## src/rtl/counter_cmd_arbiter.sv

```systemverilog
// Round-robin arbiter that shares one up/down step counter between two
// requesters, A and B. The winner's 2-bit command is driven onto W1/W0 for
// exactly Len cycles. The owner then gets a one-cycle Done pulse.
//
// Ports:
//   Clock        system clock, rising edge
//   Reset        asynchronous reset, active low
//   ReqA/ReqB    request, held high until the matching Done
//   CmdA/CmdB    command {w1,w0}: 00 hold, 01 +1, 10 +2, 11 -1
//   LenA/LenB    burst length in cycles (0 = no command, Done only)
//   GntA/GntB    current owner of the counter
//   DoneA/DoneB  one-cycle pulse at the end of the owner's burst
//   W1/W0        command bits to the counter FSM
//   Busy         high in any state other than IDLE
module counter_cmd_arbiter #(
    parameter int unsigned LEN_W = 4
) (
    input  logic             Clock,
    input  logic             Reset,
    input  logic             ReqA,
    input  logic [1:0]       CmdA,
    input  logic [LEN_W-1:0] LenA,
    input  logic             ReqB,
    input  logic [1:0]       CmdB,
    input  logic [LEN_W-1:0] LenB,
    output logic             GntA,
    output logic             GntB,
    output logic             DoneA,
    output logic             DoneB,
    output logic             W1,
    output logic             W0,
    output logic             Busy
);

    typedef enum logic [1:0] {
        IDLE  = 2'd0,
        ISSUE = 2'd1,
        DONE  = 2'd2
    } state_t;

    state_t           state;
    logic             ptr_b;      // 1: B wins a tie, 0: A wins a tie
    logic             owner_b;    // 1: B owns the current burst
    logic [LEN_W-1:0] rem;        // cycles still to issue after the current one

    logic             pick_b_c;
    logic [1:0]       sel_cmd_c;
    logic [LEN_W-1:0] sel_len_c;
    logic             owner_req_c;

    // Arbitration: B wins when it is the only requester or the pointer favours it
    always_comb begin
        pick_b_c    = ReqB && (!ReqA || ptr_b);
        sel_cmd_c   = pick_b_c ? CmdB : CmdA;
        sel_len_c   = pick_b_c ? LenB : LenA;
        owner_req_c = owner_b ? ReqB : ReqA;
    end

    // Single FSM. The command and length are captured on the granting edge,
    // because W1/W0 and rem hold them for the rest of the burst.
    always_ff @(posedge Clock or negedge Reset) begin
        if (!Reset) begin
            state   <= IDLE;
            ptr_b   <= 1'b0;
            owner_b <= 1'b0;
            rem     <= '0;
            GntA    <= 1'b0;
            GntB    <= 1'b0;
            DoneA   <= 1'b0;
            DoneB   <= 1'b0;
            W1      <= 1'b0;
            W0      <= 1'b0;
            Busy    <= 1'b0;
        end else begin
            case (state)
                IDLE: begin
                    if (ReqA || ReqB) begin
                        owner_b <= pick_b_c;
                        GntA    <= !pick_b_c;
                        GntB    <= pick_b_c;
                        Busy    <= 1'b1;
                        if (sel_len_c != '0) begin
                            state    <= ISSUE;
                            {W1, W0} <= sel_cmd_c;
                            rem      <= sel_len_c - LEN_W'(1);
                        end else begin
                            // Zero-length burst: acknowledge without issuing
                            state <= DONE;
                            DoneA <= !pick_b_c;
                            DoneB <= pick_b_c;
                        end
                    end
                end

                ISSUE: begin
                    if (!owner_req_c) begin
                        // Owner withdrew: abort without Done, still hand priority over
                        state    <= IDLE;
                        {W1, W0} <= 2'b00;
                        GntA     <= 1'b0;
                        GntB     <= 1'b0;
                        Busy     <= 1'b0;
                        rem      <= '0;
                        ptr_b    <= !owner_b;
                    end else if (rem != '0) begin
                        rem <= rem - LEN_W'(1);
                    end else begin
                        state    <= DONE;
                        {W1, W0} <= 2'b00;
                        DoneA    <= !owner_b;
                        DoneB    <= owner_b;
                    end
                end

                DONE: begin
                    state <= IDLE;
                    GntA  <= 1'b0;
                    GntB  <= 1'b0;
                    DoneA <= 1'b0;
                    DoneB <= 1'b0;
                    Busy  <= 1'b0;
                    ptr_b <= !owner_b;
                end

                default: begin
                    state    <= IDLE;
                    {W1, W0} <= 2'b00;
                    GntA     <= 1'b0;
                    GntB     <= 1'b0;
                    DoneA    <= 1'b0;
                    DoneB    <= 1'b0;
                    Busy     <= 1'b0;
                end
            endcase
        end
    end

endmodule

```

## config.mk

```make
export PLATFORM = ihp-sg13g2
export DESIGN_NAME = counter_cmd_arbiter
export DESIGN_NICKNAME = d
export VERILOG_FILES = /design/src/rtl/counter_cmd_arbiter.sv
export SDC_FILE = /design/constraint.sdc
export NUM_CORES = 1
export LEC_CHECK = 0
export BUFFER_PORTS_ARGS = -buffer_cell sg13g2_buf_2
export CAP_MARGIN = 20
export CORE_AREA = 24 24 87 90
export DETAILED_ROUTE_END_ITERATION = 7
export DIE_AREA = 0 0 111 114
export MAX_ROUTING_LAYER = Metal4
export PLACE_DENSITY = 0.7
export SETUP_SLACK_MARGIN = 0.4
export SYNTH_ARGS = -nofsm -noshare
export SYNTH_HDL_FRONTEND = slang
export SYNTH_SLANG_ARGS = --single-unit
```

## constraint.sdc

```tcl
create_clock -name Clock -period 3.13 [get_ports Clock]
set_clock_uncertainty 0.2 [all_clocks]
set_input_delay 0.939 -clock Clock [delete_from_list [all_inputs] [get_ports Clock]]
set_output_delay 0.939 -clock Clock [all_outputs]
set_load 0.01 [all_outputs]
```

# After elaboration in Yosys (flattened, before gate mapping)
# Cells that the tools add are included.
# op_classes
n_addsub	2
multipliers	0
div	0
n_lt_le_gt_ge	0
n_eq_ne	10
shifts	0
muxes	40
bitwise	1
n_reduce_logical	18
# op_table
cell	n
two-way mux 1 bit	20
two-way mux 4 bit	5
inequality test 2 bit (second input constant)	6
one-hot mux 1 bit (2 select lines)	6
AND reduction 4 bit	3
two-way mux 2 bit	5
one-hot mux 4 bit (2 select lines)	1
AND reduction 2 bit	4
nonzero test 4 bit	2
subtractor 4 x 1 -> 4 bit (second input constant)	2
inequality test 3 bit (second input constant)	2
one-hot mux 1 bit (3 select lines)	2
one-hot mux 2 bit (2 select lines)	1
nonzero test 2 bit	2
zero test 1 bit	3
equality test 2 x 1 -> 1 bit (second input constant)	1
equality test 2 bit (second input constant)	1
zero test 2 bit	1
logical OR 1 bit	2
logical AND 1 bit	1
NOT 1 bit	1
# totals
reg_bits	15
latch_bits	0
ramBits	0
romBits	0
in_bits	16
out_inout_bits	7
n_memories	0

# Longest topological paths before layout
# Gate-level depths: netlist of the first run.
# logic_depth
ltp_word	8
mapped_depth	7

# Least setup slack after synthesis of the first run
# OpenSTA, ideal clock, no wires.
# synth_timing
kind	input -> register
startpoint	input port LenB[0]
endpoint	register W0
setup_time_ps	122
arrival_ps	1728
required_ps	2808
slack_ps	1080
path_stages	5
cell_sequence	nor3_1 > and4_2 > nor4_2 > o21ai_1 > mux2_1
# synth_between
elab_chain_len	4
# synth_lines
element	line	source
start, declared	25	input logic [LEN_W-1:0] LenB,
two-way mux 4 bit	55	sel_len_c = pick_b_c ? LenB : LenA;
nonzero test 4 bit	82	if (sel_len_c != '0) begin
inequality test 2 bit (no line)	--	
AND reduction 4 bit (no line)	--	
end signal, assigned	84	{W1, W0} <= sel_cmd_c;
end, declared	31	output logic W0,
# No other way between the ends.
# A chain may end at the register's enable or synchronous reset.

# Worst setup path in the final report of the first run
# Ends and elaborated chain as after synthesis.

==> impl_metrics.toml, run 1 <==
[timing]
fmax_ghz = 0.482
period_needed_ns = 2.07
setup_tns_ns = 0
finalSetupViolCount = 0
drv_fanout = 0
slew-limit-headroom_pct = 89.0
timing.final.max_slew_violations = 0
hold_viol_final = 0
fin_ws_ns = 1.06
fin_crit_sh_pct = 66.2
grt_setup_unrepaired = "false"
tightest_slew_ns = 0.276

[final_layout]
final_cell_mix = "buf_2, o21ai_1, dfrbpq_1"
drive_gt1_share_pct = 19.9
final_common_cell = "buf_2"
finish.instance_area_um2 = 2080
largestRegisters = "rem: 4 flops, state: 2 flops"
top_register = "rem"
largest_reg_flops = 4
nNetsFinal = 173
seqCellArea_um2 = 735
syn_to_final_growth_pct = 13.5
multi_input_area_um2 = 1020
final_cells = 156
n_antenna_cell = 0
finish.utilization_pct = 54.8
fillers = 228

[power_and_ir_drop]
p_leak_nw = 115
power_frac_seq_pct = 51.1
switchingPower_mw = 0.267
pwr-share-clk_pct = 9.2
power_density_nw_per_um2 = 396
p_comb_share_pct = 39.7
peakVddDrop_uv = 2590
intPower_mw = 0.557
swShare_pct = 32.4

[clock_network]
cts.repair.resized = 0
cts_buffers = 5
clk_latency_ns = 0.19
cts_hold_buf = 0
clk_transition_reported_paths_ns = 0.05
cts_setup_buffers = 0
cts.sinks = 15
cts_tree = "built"
cts_max_level = 2
cts_max_path_buffers = 2
root_buffer = "buf_2"

[critical_path]
r2r_end = "W0$_DFFE_PN0P_"
crit_path_end_kind = "flop"
worstPathArrival_ns = 1.93
r2r_cells = 5
critical_path_class = "input port to flop"
setup.worst_path.start_class = "input port"
path_buf_inv = 1
required_ns = 2.99
slowest_delay_ns = 0.27
crit_family = "simple AND/OR/NAND/NOR gates"
reg2reg_slack_ns = 1.65
timing.rr.start = "ptr_b$_DFFE_PN0P_"
path_cells = "buf_2 > nor3_1 > and4_2 > nor4_2 > o21ai_1 > mux2_1"
critPathSlowestCell = "and4_2"
path_max_fanout = 5

[detailed_routing]
route.detailed.drc = 0
post_drt_wl_per_cell_um = 23.8
wl_metal3_mm = 1.73
metal2Wirelength_mm = 1.83
first_pass_iters = 4
antenna_left = 0
wirelength_mm = 3.71
wl_metal4_um = 152
drt_iter0_drc = 85
vias = 1002
dr.max_layer_used = "Metal4"
via_per_inst = 6.42

[global_route]
grt_pass1_wl_mm = 6.16
grt_pass1_vias = 1029
grt_max_degree = 9
gr-total-overflow = 0
grt_usage_pct = 6.20
antenna_found_initial = 0

[place]
dpl_worst_slack_ns = 0.877
io_buffers = 22
postPlaceCellArea_um2 = 2030
place_inst = 150
dpl.hpwl_mm = 3.00
gp_congestion = 0.666

[die]
core_area_um2 = 3800
start_util_pct = 48.3
die_h_um = 114
taps = 0
fp-row-count = 16
die-area_um2 = 12700
ioPinCount = 23
fp.dieW_um = 111

[logic_synthesis]
synth.net_count = 143
ys_types = 27
ys_seq_area_share_pct = 40.0
syn_area_per_cell_um2 = 14.5
syn_inst = 127
yosys_register_bits = 15
netlist_area_um2 = 1840
synth_warnings = 1

[min_path]
whs_path_depth = 2
min_to = "Busy$_DFFE_PN0P_"
min_from = "Busy$_DFFE_PN0P_"
worstHoldPathType = "flop to flop"

[status]
status = "finished, final reports clean"

[run]
maxCapViolCount = 0
==> metrics by stage <==
| stage | power (mW) | hold slack [ns] |
|---|---|---|
| global placement | 0.747 | 0.0904 |
| detailed placement | 0.751 | 0.0913 |
| finish | 0.825 | 0.0978 |
| floorplan | 0.657 | 0.0825 |
| CTS | 0.828 | 0.105 |
| global route | 0.888 | 0.133 |
==> per-layer routing <==
layer	vias to the layer above	global-route usage, %
Metal1	523	-
Metal2	450	11.1
Metal3	29	7.02
Metal4	0	0.154
Metal5	-	-
==> cell usage after synthesis <==
cell / count / area share [%]
o21ai_1: 20 / 9.9
or2_1: 2 / 0.99
dfrbpq_1: 15 / 40
nor4_2: 1 / 1.2
nand3_1: 10 / 4.9
inv_1: 8 / 2.4
and2_1: 2 / 0.99
mux2_1: 7 / 6.9
buf_2: 1 / 0.49
and4_2: 1 / 0.89
nor2_1: 7 / 2.8
nand2_1: 14 / 5.5
nand2b_1: 4 / 2.0
a21oi_1: 9 / 4.4
or4_1: 2 / 1.6
buf_1: 2 / 0.79
buf_4: 1 / 0.79
xnor2_1: 2 / 1.6
a21o_1: 1 / 0.69
and3_1: 1 / 0.69
nor2b_2: 1 / 0.69
a22oi_1: 7 / 4.1
a221oi_1: 1 / 0.79
nor3_1: 4 / 2.0
nand2b_2: 1 / 0.79
xor2_1: 2 / 1.6
nor2b_1: 1 / 0.49
==> final cells by class <==
| type | instances | share of cell area (%) |
|---|---|---|
| clock inverter | 1 | 0.261 |
| timing repair buffer | 27 | 11.3 |
| multi-input combinational | 100 | 48.9 |
| clock buffer | 5 | 2.18 |
| sequential | 15 | 35.2 |
| inverter | 8 | 2.09 |
==> how the worst max path moves through the flow <==
stage | startpoint | endpoint | slack (ns) | depth (start not counted)
finish | LenB[0] | W0$_DFFE_PN0P_ | 1.06 | 6
global route | ReqB | W0$_DFFE_PN0P_ | 1.01 | 6
CTS | LenB[0] | W0$_DFFE_PN0P_ | 1.07 | 6
detailed placement | LenB[0] | W0$_DFFE_PN0P_ | 0.88 | 6
global placement | LenB[0] | W1$_DFFE_PN0P_ | 0.89 | 6
floorplan | LenB[0] | W0$_DFFE_PN0P_ | 1.08 | 5
==> power by group through the flow <==
stage | Combinational, mW | Clock (mW) | Sequential [mW]
4_1_cts | 0.327 | 0.0787 | 0.422
3_5_place_dp | 0.325 | 0 | 0.426
6_report | 0.327 | 0.0761 | 0.421
2_1_floorplan | 0.237 | 0 | 0.420
5_1_grt | 0.369 | 0.0891 | 0.430
3_3_place_gp | 0.322 | 0 | 0.425
==> worst reg2reg max path, stage delays in order, from the launching register on <==
cell,delay [ns]
dfrbpq_1,0.21
nand2b_2,0.18
and4_2,0.17
nor4_2,0.27
o21ai_1,0.16
mux2_1,0.16
==> cells by family (layout without fill, tap and decap cells) <==
logic type,Yosys count,after routing,share of synthesized area (%)
multiplexers,7,7,6.92
flip-flops,15,15,40.0
buffers and inverters,12,41,4.45
XOR/XNOR,4,4,3.16
AND/OR/NAND/NOR,51,51,25.5
AO/OA/AOI/OAI,38,38,19.9
No activity file was read; power rests on OpenSTA's default activity.
==> run 2: changes to the inputs <==
--- a/config.mk
+++ b/config.mk
@@ -5,13 +5,14 @@
 export SDC_FILE = /design/constraint.sdc
 export NUM_CORES = 1
 export LEC_CHECK = 0
+export ABC_AREA = 1
 export BUFFER_PORTS_ARGS = -buffer_cell sg13g2_buf_2
 export CAP_MARGIN = 20
 export CORE_AREA = 24 24 87 90
 export DETAILED_ROUTE_END_ITERATION = 7
 export DIE_AREA = 0 0 111 114
 export MAX_ROUTING_LAYER = Metal4
-export PLACE_DENSITY = 0.7
+export PLACE_DENSITY = 0.68
 export SETUP_SLACK_MARGIN = 0.4
 export SYNTH_ARGS = -nofsm -noshare
 export SYNTH_HDL_FRONTEND = slang
==> constraint.sdc (replaced) <==
create_clock -name Clock -period 1.8 [get_ports Clock]
set_clock_uncertainty 0.2 [all_clocks]
set_input_delay 0.54 -clock Clock [delete_from_list [all_inputs] [get_ports Clock]]
set_output_delay 0.54 -clock Clock [all_outputs]
set_load 0.01 [all_outputs]
==> run 2 against run 1 <==
Wire length fell by 3.5%. Utilization rose by 2.1 points. Non-clock buffer count rose by 17. Synthesized cell count fell by 0.79%. Critical path type unchanged. Largest power group unchanged.
==> impl_metrics.toml, run 2 <==
[clock_network]
clk_transition_reported_paths_ns = 0.06
clk_latency_ns = 0.18
cts_max_path_buffers = 2
cts.sinks = 15
cts_hold_buf = 0
cts_max_level = 2
cts_buffers = 5
root_buffer = "buf_2"
cts_tree = "built"

[global_route]
grt_max_degree = 9
grt_pass1_wl_mm = 5.67
grt_pass1_vias = 962
grt_usage_pct = 5.71
antenna_found_initial = 0
gr-total-overflow = 0

[detailed_routing]
route.detailed.drc = 0
wirelength_mm = 3.58
metal2Wirelength_mm = 1.88
first_pass_iters = 4
antenna_left = 0
vias = 985
wl_metal3_mm = 1.54
via_per_inst = 5.63
post_drt_wl_per_cell_um = 20.5
wl_metal4_um = 162
drt_iter0_drc = 52

[run]
maxCapViolCount = 0

[logic_synthesis]
synth.net_count = 142
synthMuxAreaShare_pct = 1.10
syn_inst = 126
synth_xor_area_share_pct = 1.76
yosys.area_share.simple_pct = 27.9
netlist_area_um2 = 1650
synth_area_leaders = "dfrbpq_1, nand2_1, o21ai_1"
synth.most_common_cell = "nand2_1"
syn_area_per_cell_um2 = 13.1
ys_types = 21
ys_seq_area_share_pct = 44.6
synth_compound_area_share_pct = 17.1
yosys_register_bits = 15
synth_comb_area_leader = "simple AND/OR/NAND/NOR gates"
synth_warnings = 1
synthTopCellsByCount = "nand2_1, o21ai_1, inv_1"
synth_flop_cell = "dfrbpq_1"
yosysTopAreaCell = "dfrbpq_1"
synth_top_area_share_pct = 44.6

[die]
die_h_um = 114
die-area_um2 = 12700
ioPinCount = 23
taps = 0
fp-row-count = 16
fp.dieW_um = 111
start_util_pct = 43.3
core_area_um2 = 3800

[place]
dpl.hpwl_mm = 2.65
gp_congestion = 0.646
io_buffers = 22

[timing]
drv_fanout = 0
period_needed_ns = 1.53
hold_viol_final = 0
timing.final.max_slew_violations = 0
slew-limit-headroom_pct = 90.6
grt_setup_unrepaired = "true"
fin_crit_sh_pct = 85.1
finalSetupViolCount = 0
tightest_slew_ns = 0.235
fmax_ghz = 0.653

[power_and_ir_drop]
power_mw = 1.50
p_leak_nw = 114
power_density_nw_per_um2 = 694
peakVddDrop_uv = 6400

[final_layout]
top_register = "rem"
fillers = 223
finish.utilization_pct = 57.0
final_cell_mix = "buf_2, inv_1, nand2_2, o21ai_1, nand2_1"
largest_reg_flops = 4
largestRegisters = "rem: 4 flops, state: 2 flops"
drive_gt1_share_pct = 33.7
nNetsFinal = 192
syn_to_final_growth_pct = 31.5
final_common_cell = "buf_2"
n_antenna_cell = 0

[status]
status = "finished, final reports clean"

[critical_path]
slowest_delay_ns = 0.12
worstPathArrival_ns = 1.40
r2r_cells = 9
crit_cells = 11
crit_family = "simple AND/OR/NAND/NOR gates"
cp_common_cell = "nand2_2"
path_buf_inv = 2
crit_path_end_kind = "flop"
path_cells = "buf_16 > nand2_2 > nand2_2 > nand2_2 > nand2_2 > nor2_2 > nand4_1 > buf_2 > nand2_2 > nand2_1 > nand2_2"
required_ns = 1.67
setup.worst_path.start_class = "input port"
critical_path_class = "input port to flop"
critPathSlowestCell = "nand4_1"
path_max_fanout = 8

[min_path]
whs_path_depth = 2
worstHoldPathType = "flop to flop"
-- run 2: worst paths after layout --
check / from / to / slack (ns)
setup / recovery: ReqA / rem[2]$_DFFE_PN0P_ / 0.27
setup reg to reg: rem[0]$_DFFE_PN0P_ / W0$_DFFE_PN0P_ / 0.39
hold reg to reg: DoneB$_DFFE_PN0P_ / DoneB$_DFFE_PN0P_ / 0.09
max in group asynchronous: Reset / W1$_DFFE_PN0P_ / 0.67
min in group asynchronous: Reset / rem[3]$_DFFE_PN0P_ / 0.41
hold / removal: DoneB$_DFFE_PN0P_ / DoneB$_DFFE_PN0P_ / 0.09
-- run 2: cells by family (layout without fill, tap and decap cells) --
family,count (synthesis),count (layout)
AOI/OAI and AO/OA,30,30
xor gates and xnor gates,2,2
and+or+nand+nor,58,58
buffers and inverters,20,69
muxes,1,1
DFF,15,15
-- run 2: timing repair --
item	in CTS	in global routing
pin swaps	10	5
endpoints found under the hold margin	0	0
endpoints found under the setup margin	10	13
setup buffers	13	3
resized for setup	16	8
-- run 2: per-stage QoR --
| step | area (µm²) | worst slack [ns] | instances | TNS [ns] | hold WS (ns) |
|---|---|---|---|---|---|
| 2_1_floorplan | 1660 | 0.166 | 126 | 0 | 0.0714 |
| 3_3_place_gp | 1890 | 0.0154 | 153 | 0 | 0.0783 |
| 3_5_place_dp | 1890 | -0.0282 | 153 | -0.0717 | 0.0812 |
| 4_1_cts | 2120 | 0.313 | 172 | 0 | 0.0948 |
| 5_1_grt | 2170 | 0.193 | 175 | 0 | 0.108 |
| 6_report | 2170 | 0.269 | 175 | 0 | 0.0888 |
-- run 2: layout make-up --
cell class,count,area [µm²],share of cell area (%)
multi-input combinational,91,865,39.9
timing repair buffer,44,405,18.7
clock buffer,5,45.4,2.09
inverter,19,111,5.11
clock inverter,1,5.44,0.251
sequential,15,735,33.9
-- run 2: worst min-delay path, delay by kind of cell (launching register included) --
| family | cells | cell delay, ns |
|---|---|---|
| simple gates | 1 | 0.04 |
| flops | 1 | 0.18 |
| compound gates | 1 | 0.04 |
-- run 2: power breakdown --
group / internal, mW / switching [mW]
combinational: 0.255 / 0.385
clock: 0.0566 / 0.0757
sequential: 0.666 / 0.0657
-- run 2: layer usage --
layer	vias to the layer above	global-route usage, %	part of all wire (%)
Metal5	-	-	0
Metal1	515	-	-
Metal2	439	10.5	53
Metal4	0	0	4.5
Metal3	31	6.42	43
==> run 3: changes to the inputs <==
--- a/config.mk
+++ b/config.mk
@@ -12,7 +12,7 @@
 export DETAILED_ROUTE_END_ITERATION = 7
 export DIE_AREA = 0 0 111 114
 export MAX_ROUTING_LAYER = Metal4
-export PLACE_DENSITY = 0.68
+export PLACE_DENSITY_LB_ADDON = 0.2
 export SETUP_SLACK_MARGIN = 0.4
 export SYNTH_ARGS = -nofsm -noshare
 export SYNTH_HDL_FRONTEND = slang
==> run 3 against run 2 <==
Total power is 2.4% lower. Die area stayed put. Non-clock buffer count is 6 lower. Setup slack worse by 0.0026 ns. Combinational power is 5.3% lower. Fmax is 0.17% lower. Critical path depth stayed put. Count of clock-buffer cells in the layout stayed put. Register-to-register slack hardly changed. Via count is 7.0% lower. Largest cell class unchanged. Highest routed layer unchanged.
==> impl_metrics.toml, run 3 (synthesis results as in run 2) <==
[status]
status = "finished, final reports clean"

[critical_path]
path_cells = "buf_16 > nand2_2 > nand2_2 > o21ai_1 > buf_1 > nand4_1 > buf_2 > nand2_2 > inv_2 > nand2_2 > nand2_1"
reg2reg_slack_ns = 0.38
required_ns = 1.67
path_max_fanout = 8
crit_path_end_kind = "flop"
setup.worst_path.start = "ReqA"
critPathSlowestCell = "o21ai_1"
setup.worst_path.start_class = "input port"
timing.rr.start = "rem[0]$_DFFE_PN0P_"
slowest_delay_ns = 0.14
r2r_cells = 9
critical_path_class = "input port to flop"
cp_common_cell = "nand2_2"
r2r_end = "W1$_DFFE_PN0P_"
path_buf_inv = 4
crit_family = "simple AND/OR/NAND/NOR gates"
worstPathArrival_ns = 1.40

[detailed_routing]
metal2Wirelength_mm = 1.88
route.detailed.drc = 0
wirelength_mm = 3.48
dr.max_layer_used = "Metal4"
wl_metal4_um = 52
drt_iter0_drc = 62
first_pass_iters = 4
via_per_inst = 5.42
vias = 916
antenna_left = 0
wl_metal3_mm = 1.54
post_drt_wl_per_cell_um = 20.6

[place]
dpl_worst_slack_ns = -0.0513
io_buffers = 22
dpl.hpwl_mm = 2.77
gp_congestion = 0.602

[die]
core_area_um2 = 3800
die-area_um2 = 12700
start_util_pct = 43.3
ioPinCount = 23
die_h_um = 114
taps = 0
fp.dieW_um = 111
fp-row-count = 16

[clock_network]
cts_max_path_buffers = 2
cts_buffers = 5
cts_tree = "built"
cts_hold_buf = 0
clk_latency_ns = 0.18
cts.sinks = 15
cts_max_level = 2
root_buffer = "buf_2"
clk_transition_reported_paths_ns = 0.05

[timing]
grt_setup_unrepaired = "true"
tightest_slew_ns = 0.215
period_needed_ns = 1.53
slew-limit-headroom_pct = 91.4
fin_crit_sh_pct = 85.2
fmax_ghz = 0.652
timing.final.max_slew_violations = 0
finalSetupViolCount = 0
drv_fanout = 0
fin_ws_ns = 0.266
hold_viol_final = 0

[final_layout]
drive_gt1_share_pct = 29.0
multi_input_area_um2 = 840
largest_reg_flops = 4
nNetsFinal = 186
final_common_cell = "buf_2"
syn_to_final_growth_pct = 27.3
n_antenna_cell = 0
final_cell_mix = "buf_2, nand2_1, inv_1, o21ai_1, dfrbpq_1"
finish.utilization_pct = 55.2
top_register = "rem"
fillers = 230
seqCellArea_um2 = 735
largestRegisters = "rem: 4 flops, state: 2 flops"

[power_and_ir_drop]
pwr-share-clk_pct = 8.8
switchingPower_mw = 0.506
intPower_mw = 0.962
peakVddDrop_uv = 5220
swShare_pct = 34.5
power_frac_seq_pct = 49.9
p_leak_nw = 116
power_density_nw_per_um2 = 700
p_comb_share_pct = 41.3

[min_path]
min_from = "W0$_DFFE_PN0P_"
whs_path_depth = 2
min_to = "W0$_DFFE_PN0P_"
worstHoldPathType = "flop to flop"

[global_route]
gr-total-overflow = 0
grt_pass1_wl_mm = 5.57
antenna_found_initial = 0
grt_usage_pct = 5.71
grt_max_degree = 9
grt_pass1_vias = 966

[run]
maxCapViolCount = 0
-- run 3: changes by cell type in the layout (fill, tap and decap cells not counted) --
cell,previous run,this run
buf_4,0,1
nand2_1,18,23
a21oi_1,6,7
and2_2,1,0
nand2_2,18,13
buf_1,17,14
buf_2,31,27
and2_1,0,1
a21oi_2,2,1
-- run 3: how the worst max path moves through the flow --
stage                               to  slack, ns  cells past startpoint
global route        rem[1]$_DFFE_PN0P_       0.19                     10
global placement        W0$_DFFE_PN0P_       0.01                     10
detailed placement      W1$_DFFE_PN0P_      -0.05                     10
finish              rem[2]$_DFFE_PN0P_       0.27                     11
floorplan               W0$_DFFE_PN0P_       0.17                      7
CTS                 rem[2]$_DFFE_PN0P_       0.32                     11
-- run 3: area by class of cell --
type	count	area share (%)
clock inverter	1	0.260
timing repair buffer	38	17.2
clock buffer	5	2.16
inverter	19	5.28
multi-input combinational	91	40.1
sequential	15	35.0
-- run 3: power by group through the flow --
stage / sequential (mW) / clock, mW / combinational, mW
2_1_floorplan: 0.732 / 0 / 0.377
3_3_place_gp: 0.730 / 0 / 0.538
3_5_place_dp: 0.736 / 0 / 0.543
4_1_cts: 0.732 / 0.134 / 0.580
5_1_grt: 0.745 / 0.148 / 0.689
6_report: 0.733 / 0.130 / 0.606
-- run 3: timing repair --
| action | 4_1_cts | 5_1_grt |
|---|---|---|
| resized for setup | 10 | 5 |
| endpoints found under the setup margin | 10 | 11 |
| setup buffers | 8 | 2 |
| pin swaps | 6 | 3 |
-- run 3: worst register-to-register path, stage delays in order, from the launching register on --
cell and delay [ns]:
dfrbpq_1 0.21, nor2_1 0.13, nand2_1 0.09, inv_1 0.07
nand2_1 0.11, nand2_1 0.08, nand2_1 0.08, a21oi_1 0.10
nand2_2 0.11, o21ai_1 0.10
-- run 3: layer usage --
layer,track usage (%),vias to the layer above
Metal3,6.45,12
Metal4,0,0
Metal1,-,501
Metal2,10.4,403
Metal5,-,-
-- run 3: through the flow --
step / setup TNS, ns / instances / hold WS [ns] / area [µm²] / total power [mW]
4_1_cts: 0 / 167 / 0.0936 / 2060 / 1.45
3_5_place_dp: -0.154 / 153 / 0.0810 / 1890 / 1.28
3_3_place_gp: 0 / 153 / 0.0792 / 1890 / 1.27
6_report: 0 / 169 / 0.0902 / 2100 / 1.47
2_1_floorplan: 0 / 126 / 0.0714 / 1660 / 1.11
5_1_grt: 0 / 169 / 0.111 / 2100 / 1.58
